$ cat src/rtl/adder_pkg.sv
// adder_pkg: shared constants and helpers for the segmented pipelined adder.
package adder_pkg;
    localparam int DEF_WIDTH = 16;
    localparam int DEF_SEG   = 4;

    function automatic int nst(input int width, input int seg);
        return width / seg;
    endfunction

    function automatic bit seg_ok(input int width, input int seg);
        return seg > 0 && width >= seg && width % seg == 0;
    endfunction
endpackage

$ cat src/rtl/rca_segment.sv
// rca_segment: combinational SEG-bit ripple-carry adder built from a full-adder chain.
module rca_segment #(
    parameter int SEG = 4
) (
    input  logic [SEG-1:0] a,
    input  logic [SEG-1:0] b,
    input  logic           cin,
    output logic [SEG-1:0] s,
    output logic           cout
);
    logic [SEG:0] c;

    assign c[0] = cin;
    for (genvar i = 0; i < SEG; i++) begin : g_fa
        assign s[i]   = a[i] ^ b[i] ^ c[i];
        assign c[i+1] = (a[i] & b[i]) | (c[i] & (a[i] ^ b[i]));
    end
    assign cout = c[SEG];
endmodule

$ cat src/rtl/pipelined_segment_adder.sv
// pipelined_segment_adder: WIDTH-bit add/sub resolved SEG bits per stage, valid/ready stream.
module pipelined_segment_adder
    import adder_pkg::*;
#(
    parameter int WIDTH = DEF_WIDTH,
    parameter int SEG   = DEF_SEG
) (
    input  logic             clk,
    input  logic             rst,
    input  logic             in_valid,
    output logic             in_ready,
    input  logic [WIDTH-1:0] A,
    input  logic [WIDTH-1:0] B,
    input  logic             Cin,
    input  logic             sub,
    output logic             out_valid,
    input  logic             out_ready,
    output logic [WIDTH-1:0] Sum,
    output logic             Cout,
    output logic             Ovf
);
    localparam int NST = nst(WIDTH, SEG);

    if (!seg_ok(WIDTH, SEG)) begin : g_bad_cfg
        $error("pipelined_segment_adder: WIDTH must be a positive multiple of SEG");
    end

    logic adv;

    assign adv      = !out_valid || out_ready;
    assign in_ready = adv;

    // Stage k consumes the lowest remaining operand segment and forwards the rest (skew regs).
    for (genvar k = 0; k < NST; k++) begin : g
        localparam int RW = WIDTH - k * SEG;
        logic [RW-1:0]          a_d, b_d;
        logic                   c_d, v_d;
        logic [SEG-1:0]         seg_s;
        logic                   seg_c;
        logic [(k+1)*SEG-1:0]   s_d, s_q;
        logic                   v_q, c_q;

        if (k == 0) begin : g_head
            // Gating with in_valid keeps idle-cycle X off the datapath.
            assign a_d = in_valid ? A : '0;
            assign b_d = in_valid ? (sub ? ~B : B) : '0;
            assign c_d = in_valid && (sub ^ Cin);
            assign v_d = in_valid;
            assign s_d = seg_s;
        end else begin : g_body
            assign a_d = g[k-1].g_skew.a_q;
            assign b_d = g[k-1].g_skew.b_q;
            assign c_d = g[k-1].c_q;
            assign v_d = g[k-1].v_q;
            assign s_d = {seg_s, g[k-1].s_q};
        end

        rca_segment #(.SEG(SEG)) u_rca (
            .a    (a_d[SEG-1:0]),
            .b    (b_d[SEG-1:0]),
            .cin  (c_d),
            .s    (seg_s),
            .cout (seg_c)
        );

        always_ff @(posedge clk) begin
            if (rst) begin
                v_q <= 1'b0;
                c_q <= 1'b0;
                s_q <= '0;
            end else if (adv) begin
                v_q <= v_d;
                c_q <= seg_c;
                s_q <= s_d;
            end
        end

        if (k < NST - 1) begin : g_skew
            logic [RW-SEG-1:0] a_q, b_q;
            always_ff @(posedge clk) begin
                if (rst) begin
                    a_q <= '0;
                    b_q <= '0;
                end else if (adv) begin
                    a_q <= a_d[RW-1:SEG];
                    b_q <= b_d[RW-1:SEG];
                end
            end
        end else begin : g_tail
            logic ovf_q;
            always_ff @(posedge clk) begin
                if (rst) ovf_q <= 1'b0;
                else if (adv) ovf_q <= (a_d[RW-1] == b_d[RW-1]) && (seg_s[SEG-1] != a_d[RW-1]);
            end
        end
    end

    assign out_valid = g[NST-1].v_q;
    assign Sum       = g[NST-1].s_q;
    assign Cout      = g[NST-1].c_q;
    assign Ovf       = g[NST-1].g_tail.ovf_q;
endmodule
$ cat config.mk
export PLATFORM = ihp-sg13g2
export DESIGN_NAME = pipelined_segment_adder
export DESIGN_NICKNAME = d
export VERILOG_FILES = /design/src/rtl/adder_pkg.sv /design/src/rtl/rca_segment.sv /design/src/rtl/pipelined_segment_adder.sv
export SDC_FILE = /design/constraint.sdc
export NUM_CORES = 1
export LEC_CHECK = 0
export ABC_CLOCK_PERIOD_IN_PS = 1700
export BUFFER_PORTS_ARGS = -buffer_cell sg13g2_buf_2
export CAP_MARGIN = 40
export CORE_MARGIN = 24
export CORE_UTILIZATION = 28
export CTS_CLUSTER_SIZE = 5
export DETAILED_ROUTE_END_ITERATION = 10
export SLEW_MARGIN = 20
export SYNTH_ARGS = -nofsm -noshare
export SYNTH_HDL_FRONTEND = slang
export SYNTH_SLANG_ARGS = --single-unit
$ cat constraint.sdc
create_clock -name clk -period 1.7 [get_ports clk]
set_input_delay 0.085 -clock clk [delete_from_list [all_inputs] [get_ports clk]]
set_output_delay 0.085 -clock clk [all_outputs]
set_load 0.01 [all_outputs]
==> impl_metrics.ini, run 1 <==
[power]
vdd_ir_drop_max_v = 0.0125
leakagePower_nw = 1280
total_power_mw = 5.66
p_per_area_mw_per_mm2 = 509

[yosys]
seq_area_frac_synth = 0.536
yosysMostFrequentCell = nand2_1
synth.distinct_cells = 34
yosys.area.top_type = dfrbpq_1
ys_seq_elements = 97
ys.flop_type = dfrbpq_1
synth.cell_area_mm2 = 0.00886
syn_area_per_cell_um2 = 16.4
ys_top_cells_by_area = dfrbpq_1 (54%), nand2_1 (11%), a21oi_1 (8.1%)
ys_warn_count = 1
synth_cells = 540
synth_top_cell_area_share = 0.536
netlist_top_cells_count = nand2_1 (133), dfrbpq_1 (97), a21oi_1 (79), nor2_1 (37), buf_1 (29)

[place]
gp_congestion = 0.502
io_buffers = 57
dpl.hpwl_um = 12500

[clock_tree]
clkLatencyLatePin_ns = 0.30
clock_tree.buffer_depth = 2
cts.sinks = 97
cts-root-buf = buf_8
clk_transition_reported_paths_ns = 0.03
numCtsBuffers = 17
cts_setup_buffers = 0
htreeDepth = 4
cts_tree = built
hold_buffers = 15
cts-resized-gates = 0

[timing]
fin_skew_ns = 0.0112
setup_violations = 0
period_share = 0.821
rsz0062_at_grt = false
layout_min_cycle_time_ns = 1.40
finalSetupTns_ns = 0
fmax_mhz = 716
finalHoldViolCount = 0
worstMarginPinSlew_ns = 0.265
slew_viol_final = 0
relSlewSlack = 0.894
drv_fanout = 1

[global_routing]
grt_pass1_wl_um = 25400
grt_usage = 0.0432
grt_antenna_before_repair = 0
use_metal2 = 0.107
grtUsagemetal3 = 0.0699
grt_pass1_vias = 4113
use_metal4 = 0
grt_max_degree = 17
grt_overflow = 0
grt.busiest_layer = Metal2

[outcome]
violations = max-fanout violations
outcome = finished, violations left

[cells_and_area]
nets = 773
area_growth_pct = 25.6
antenna_cells = 0
drive_above_1_share = 0.115

[routing]
metal4_wirelength_um = 212
ant_nets = 0
num_vias = 3831
wl_um = 15600
drtIter0Drc = 115
drcViolationCount = 0
metal2_length_um = 8330
wl_metal3_um = 7080
vias_per_cell = 5.12
first_pass_iters = 4
wl_per_cell_um = 20.9

[die]
start_util = 0.287
tapCellCount = 0
pin_count = 58
dieArea_mm2 = 0.0510
core_mm2 = 0.0309
die_h_um = 226
num_rows = 46
die_w_um = 226

[critical_path]
crit_chain = nor2b_1, inv_4, buf_1, buf_1, buf_1, buf_2
worstSetupEndpointType = output port
cp.arrival_ns = 1.31
worstPathMaxFanout = 8
crit_top_cell = buf_1
crit_path_max_incr_delay_ns = 0.23
worst-setup-path-type = reg2out
slowest_stage = nor2b_1
crit_required_ns = 1.62
crit_path_start_kind = flop

[flow_run]
drv_cap = 0

[min_path]
hold_path.class = in2reg
## stage by stage
stage,cell area [um^2],utilization,worst slack (ns),cells,hold WS [ns]
3_3_place_gp,10000,0.325,0.432,701,0.274
2_1_floorplan,9550,-,0.663,636,0.203
4_1_cts,11100,0.360,0.258,748,0.00852
3_5_place_dp,10000,0.325,0.390,701,0.272
6_report,11100,0.360,0.304,748,0.0267
5_1_grt,11100,0.360,0.177,748,0.0104
## routing by layer
| metal | part of all wire | vias up |
|---|---|---|
| Metal4 | 0.014 | 0 |
| Metal2 | 0.53 | 1614 |
| Metal1 | - | 2180 |
| Metal3 | 0.45 | 37 |
| Metal5 | 0 | - |
## worst paths after layout
path,start,end,slack [ns],cells past startpoint
worst min register to register,g[0].s_q[3],g[0].s_q[3],0.29,2
worst max register to register,out_valid,g[1].s_q[7],0.41,6
worst min-delay path,B[15],g[0].g_skew.b_q[11],0.03,4
worst max-delay path,out_valid,in_ready,0.30,6
## area by class of cell
cell class / instances / area (um^2)
Clock buffer: 17 / 749
Clock inverter: 15 / 81.6
Fill cell: 2003 / 19800
Inverter: 8 / 49.0
Multi-Input combinational cell: 394 / 3680
Sequential cell: 97 / 4750
Tie cell: 97 / 704
Timing Repair Buffer: 120 / 1110
## cells by family after synthesis
kind of cell           count (synthesis)  share of synthesized area
AND/OR/NAND/NOR                      229                      0.210
AO/OA/AOI/OAI                        119                      0.129
flip-flops                            97                      0.536
buffers and inverters                 48                     0.0477
XOR/XNOR                              44                     0.0721
multiplexers                           2                    0.00410
other                                  1                   0.000819
## cells in the final DEF, fill, tap and decap left out, drive strengths merged, types with 6 or more instances in the layout
master	instances
dlygate4sd3	15
and2	6
inv	23
nor3	15
a21oi	82
o21ai	15
dfrbpq	97
nand3	14
xnor2	24
nor2	37
nand2	134
tiehi	97
xor2	20
a22oi	17
buf	122
## state kept, by name, indices dropped and copies added, names as in the netlist
name          flops
g.g_skew.b_q     24
g.g_skew.a_q     24
out_valid         1
Ovf               1
Cout              1
Sum              16
g.c_q             3
g.v_q             3
g.s_q            24
## critical path, delay by kind of cell, from the launching register on
family / cells / cell delay, ns
buffers and inverters: 5 / 0.62
flip-flops: 1 / 0.18
AND/OR/NAND/NOR: 1 / 0.23
## power by group
part	switching [mW]	internal [mW]
clock	0.692	1.43
sequential	0.0340	3.20
combinational	0.167	0.137
Power figures use the tool's default switching activity.
==> run 2, diff against run 1 <==
Settings changed: ABC_CLOCK_PERIOD_IN_PS 1700 to 1370.
Clock period 1.7 ns to 1.37 ns, I/O delays scaled along.
==> run 2 against run 1 <==
  * The flow still finishes with violations (max-fanout violations)
  * Total power grew 24%
  * Non-clock buffer count grew 4
  * Sequential share of layout area shrank 0.056 points
  * Die area is the same
  * Critical path depth shrank 1
  * Flip-flop and latch count is the same
  * Global-route usage is essentially flat
  * Critical path type unchanged
  * Largest power group unchanged
==> impl_metrics.ini, run 2 (synthesis results as in run 1) <==
[critical_path]
crit_cells = 5
cpLargestDelayFamily = buffers and inverters
crit_path_start_kind = flop
worst-setup-path-type = reg2out
crit_path_max_incr_delay_ns = 0.18
crit_top_cell = buf_1
worstPathMaxFanout = 8
crit_required_ns = 1.30
worstSetupEndpointType = output port
timing.critical_path.from = out_valid
path_buf_inv = 4
rr_startpoint = out_valid
slowest_stage = dfrbpq_1
crit_chain = nor2b_1, inv_4, buf_1, buf_1, buf_2
cp.arrival_ns = 1.14
reg2reg_depth = 6

[routing]
wl_um = 15700
first_pass_iters = 4
drcViolationCount = 0
wl_per_cell_um = 20.8
ant_nets = 0
num_vias = 3821
vias_per_cell = 5.08
drtIter0Drc = 163

[cells_and_area]
layout_top_registers = g.g_skew.a_q (24), g.g_skew.b_q (24), g.s_q (24)
drive_above_1_share = 0.117
nets = 777
antenna_cells = 0
layout_commonest_cell = nand2_1
area_growth_pct = 25.7
fin_cells = 752
fin_util = 0.361
final_cell_mix = nand2_1 (133), dfrbpq_1 (97), tiehi (97)

[clock_tree]
clkLatencyLatePin_ns = 0.30
numCtsBuffers = 17
clk_transition_reported_paths_ns = 0.03
clock_tree.buffer_depth = 2
cts_tree = built
cts.sinks = 97
cts_setup_buffers = 0
cts-root-buf = buf_8
cts-resized-gates = 0
htreeDepth = 4

[timing]
period_share = 0.879
rsz0062_at_grt = false
relSlewSlack = 0.907
finalSetupTns_ns = 0
fmax_mhz = 830
finalHoldViolCount = 0
worstMarginPinSlew_ns = 0.234
slew_viol_final = 0
layout_min_cycle_time_ns = 1.20
drv_fanout = 1
fin_hold_ws_ns = 0.0193
setup_violations = 0
fin_skew_ns = 0.00521

[place]
place_inst = 707
dpl.hpwl_um = 12400
gp_congestion = 0.501
io_buffers = 57

[die]
start_util = 0.287
core_mm2 = 0.0309
tapCellCount = 0
die_w_um = 226
pin_count = 58
num_rows = 46
die_h_um = 226
dieArea_mm2 = 0.0510

[global_routing]
grt_pass1_wl_um = 25500
grt_usage = 0.0429
grt_max_degree = 17
grt_antenna_before_repair = 0
grt_pass1_vias = 4140
grt_overflow = 0

[power]
leakagePower_nw = 1270
vdd_ir_drop_max_v = 0.00904
total_power_mw = 7.04
p_per_area_mw_per_mm2 = 632

[outcome]
violations = max-fanout violations
outcome = finished, violations left

[min_path]
hold_path.class = in2reg
hp-start = B[5]
min_path_cells = 4

[flow_run]
drv_cap = 0
-- run 2: changes by cell type in the layout (fill, tap and decap cells not counted) --
cell           delta
buf_1             +4
buf_2             +2
dlygate4sd3_1     -2
-- run 2: where the power goes --
part / switching, mW / total [mW] / internal [mW]
logic: 0.207 / 0.376 / 0.168
registers: 0.0431 / 4.01 / 3.97
clock network: 0.868 / 2.65 / 1.78
total: 1.12 / 7.04 / 5.92
-- run 2: repair_timing --
| item | in CTS | in global routing |
|---|---|---|
| hold endpoints to repair | 13 | 0 |
| hold buffers | 13 | 0 |
| setup endpoints to repair | 0 | 0 |
-- run 2: per-stage QoR --
| step | instance area (um^2) | setup slack, ns |
|---|---|---|
| after global routing | 11100 | 0.0329 |
| final | 11100 | 0.166 |
| after floorplan | 9550 | 0.333 |
| after CTS | 11100 | 0.125 |
| after global placement | 10100 | 0.232 |
| after detailed placement | 10100 | 0.191 |
-- run 2: final timing paths --
path | slack [ns] | endpoint
max | 0.17 | in_ready
min | 0.02 | g[0].g_skew.b_q[1]
max reg2reg | 0.21 | g[1].g_skew.b_q[0]
min reg2reg | 0.29 | out_valid
-- run 2: worst min-delay path, cell delays in order --
cell and delay, ns:
buf_2 0.06, xor2_1 0.06, a22oi_1 0.06, nor2_1 0.04
-- run 2: per-layer routing --
| layer | wire [um] | GRT usage |
|---|---|---|
| Metal2 | 8470 | 0.103 |
| Metal3 | 7140 | 0.0714 |
| Metal4 | 58 | 0 |
| Metal5 | 0 | 0 |
-- run 2: final cells by class --
cell class / instances / area [um^2]
inverters: 8 / 49.0
tie cells: 97 / 704
clock buffers: 17 / 749
clock inverters: 15 / 81.6
repair buffers: 124 / 1120
multi-input cells: 394 / 3680
fillers: 2043 / 19700
flip-flops and latches: 97 / 4750
==> run 3, diff against run 2 <==
Settings changed: ABC_AREA set to 1, TNS_END_PERCENT set to 30.
==> run 3 against run 2 <==
  * The run still ends with max-fanout violations unresolved
  * First-iteration DRC count down 37%
  * Clock power about the same
  * Die area is 4.8% lower
  * Flip-flop and latch count did not move
  * Synthesized cell count down 9.3%
  * Combinational power grew 8.5%
  * Setup slack lost 0.046 ns
  * Non-clock buffer count rose by 8
  * Critical path type unchanged
  * Largest power group unchanged
  * Highest routed layer unchanged
==> impl_metrics.ini, run 3 <==
[outcome]
outcome = finished, violations left
violations = max-fanout violations

[cells_and_area]
final_area_mm2 = 0.0108
fin_util = 0.376
fin_cells = 716
drive_above_1_share = 0.130
antenna_cells = 0
area_growth_pct = 29.6
final_cell_mix = dfrbpq_1 (97), tiehi (97), a21oi_1 (89)
layout_top_registers = g.g_skew.a_q (24), g.g_skew.b_q (24), g.s_q (24)
fillers = 1833
nets = 741

[routing]
vias_per_cell = 4.86
drtIter0Drc = 103
wl_metal3_um = 6640
wl_per_cell_um = 19.3
ant_nets = 0
drcViolationCount = 0
first_pass_iters = 4
wl_um = 13800
num_vias = 3478
metal4_wirelength_um = 50
metal2_length_um = 7150

[critical_path]
slowest_stage = dfrbpq_1
worstPathMaxFanout = 8
crit_top_cell = buf_2
worst-setup-path-type = reg2out
crit_cells = 5
path_buf_inv = 4
timing.rr.end = g[1].g_skew.b_q[4]
ff2ff_setup_slack_ns = 0.18
crit_path_start_kind = flop
crit_path_max_incr_delay_ns = 0.19
crit_path_end = in_ready
cp.arrival_ns = 1.18
worstSetupEndpointType = output port
crit_chain = nor2b_1, inv_1, buf_4, buf_2, buf_2
cpLargestDelayFamily = buffers and inverters
timing.critical_path.from = out_valid
crit_required_ns = 1.30
rr_startpoint = out_valid
reg2reg_depth = 6

[die]
dieArea_mm2 = 0.0486
pin_count = 58
die_w_um = 220
core_mm2 = 0.0287
start_util = 0.290
tapCellCount = 0
die_h_um = 220
num_rows = 44

[yosys]
synth_cells = 490
netlist_top_cells_count = dfrbpq_1 (97), a21oi_1 (89), o21ai_1 (80), nand2_1 (54), inv_1 (49)
syn_area_per_cell_um2 = 17.0
seq_area_frac_synth = 0.571
yosysMostFrequentCell = dfrbpq_1
ys.flop_type = dfrbpq_1
synth_top_cell_area_share = 0.571
yosys.area.top_type = dfrbpq_1
ys_seq_elements = 97
synth.cell_area_mm2 = 0.00832
ys_warn_count = 1
synth.distinct_cells = 23
ys_top_cells_by_area = dfrbpq_1 (57%), a21oi_1 (9.7%), o21ai_1 (8.7%)

[clock_tree]
clk_transition_reported_paths_ns = 0.03
numCtsBuffers = 17
hold_buffers = 19
cts.sinks = 97
clock_tree.buffer_depth = 2
cts-root-buf = buf_8
cts_setup_buffers = 0
clkLatencyLatePin_ns = 0.30
cts-resized-gates = 0
cts_tree = built
htreeDepth = 4

[timing]
period_share = 0.912
fin_skew_ns = 0.0119
finalHoldViolCount = 0
fmax_mhz = 800
slew_viol_final = 0
layout_min_cycle_time_ns = 1.25
relSlewSlack = 0.905
fin_hold_ws_ns = 0.0119
setup_violations = 0
worstMarginPinSlew_ns = 0.238
finalSetupTns_ns = 0
worst_slack_ns = 0.120
drv_fanout = 1
rsz0062_at_grt = false

[flow_run]
drv_cap = 0

[power]
leakagePower_nw = 1170
p_per_area_mw_per_mm2 = 660
total_power_mw = 7.12
vdd_ir_drop_max_v = 0.00743

[global_routing]
grt_antenna_before_repair = 0
grt_overflow = 0
grt_max_degree = 17
grt_usage = 0.0395
grt_pass1_wl_um = 22100
grt_pass1_vias = 3712

[place]
io_buffers = 57
dpl.hpwl_um = 11000
place_ws_ns = 0.156
place_area_mm2 = 0.00964
gp_congestion = 0.493
place_inst = 665

[min_path]
min_path_cells = 4
hold_path.class = in2reg
==> run 3: changes by cell type in the layout (fill, tap and decap cells not counted), moves of 6 or more <==
cell | before | now
a21oi_1 | 79 | 89
dlygate4sd3_1 | 13 | 19
inv_1 | 22 | 64
nand2_1 | 133 | 54
nand3_1 | 14 | 2
nor2_1 | 37 | 15
nor3_1 | 15 | 0
o21ai_1 | 15 | 80
xnor2_1 | 24 | 15
xor2_1 | 20 | 27
==> run 3: how the worst min path moves through the flow <==
stage                      from                   to  slack, ns
after floorplan           A[14]  g[0].g_skew.a_q[10]       0.19
after global placement     A[9]   g[0].g_skew.a_q[5]       0.26
after detailed placement  A[14]  g[0].g_skew.a_q[10]       0.26
after CTS                 B[15]  g[0].g_skew.b_q[11]      0.003
after global routing       B[4]   g[0].g_skew.b_q[0]       0.02
final                      B[5]   g[0].g_skew.b_q[1]       0.01
==> run 3: layout make-up <==
type / count / area, um^2 / area share
sequential: 97 / 4750 / 0.441
inverter: 50 / 278 / 0.0257
multi-input combinational: 308 / 2950 / 0.273
clock inverter: 15 / 81.6 / 0.00757
clock buffer: 17 / 749 / 0.0695
timing repair buffer: 132 / 1270 / 0.118
tie: 97 / 704 / 0.0653
==> run 3: report_power, final <==
group          switching [mW]  total, mW  internal [mW]
logic                   0.222      0.408          0.186
registers              0.0474       4.06           4.01
clock network           0.867       2.65           1.78
==> run 3: worst register-to-register path: stages, from the launching register on <==
cell and delay (ns):
dfrbpq_1 0.19, nor2b_1 0.19, buf_2 0.19, buf_2 0.15, buf_1 0.17, o21ai_1 0.10
a21oi_1 0.08
==> run 3: logic make-up (layout without fill, tap and decap cells) <==
family / count (synthesis) / count (layout) / synth area share
other: 1 / 97 / 0.000872
xor gates and xnor gates: 42 / 42 / 0.0732
and+or+nand+nor: 84 / 84 / 0.0791
AOI/OAI and AO/OA: 182 / 182 / 0.202
buffers and inverters: 84 / 214 / 0.0743
DFF: 97 / 97 / 0.571
==> run 3: layer usage <==
metal / up-vias / GRT usage / part of all wire
Metal3: 10 / 0.0700 / 0.48
Metal2: 1432 / 0.0896 / 0.52
Metal4: 0 / 0 / 0.0036
Metal1: 2036 / - / -
Metal5: - / 0 / 0
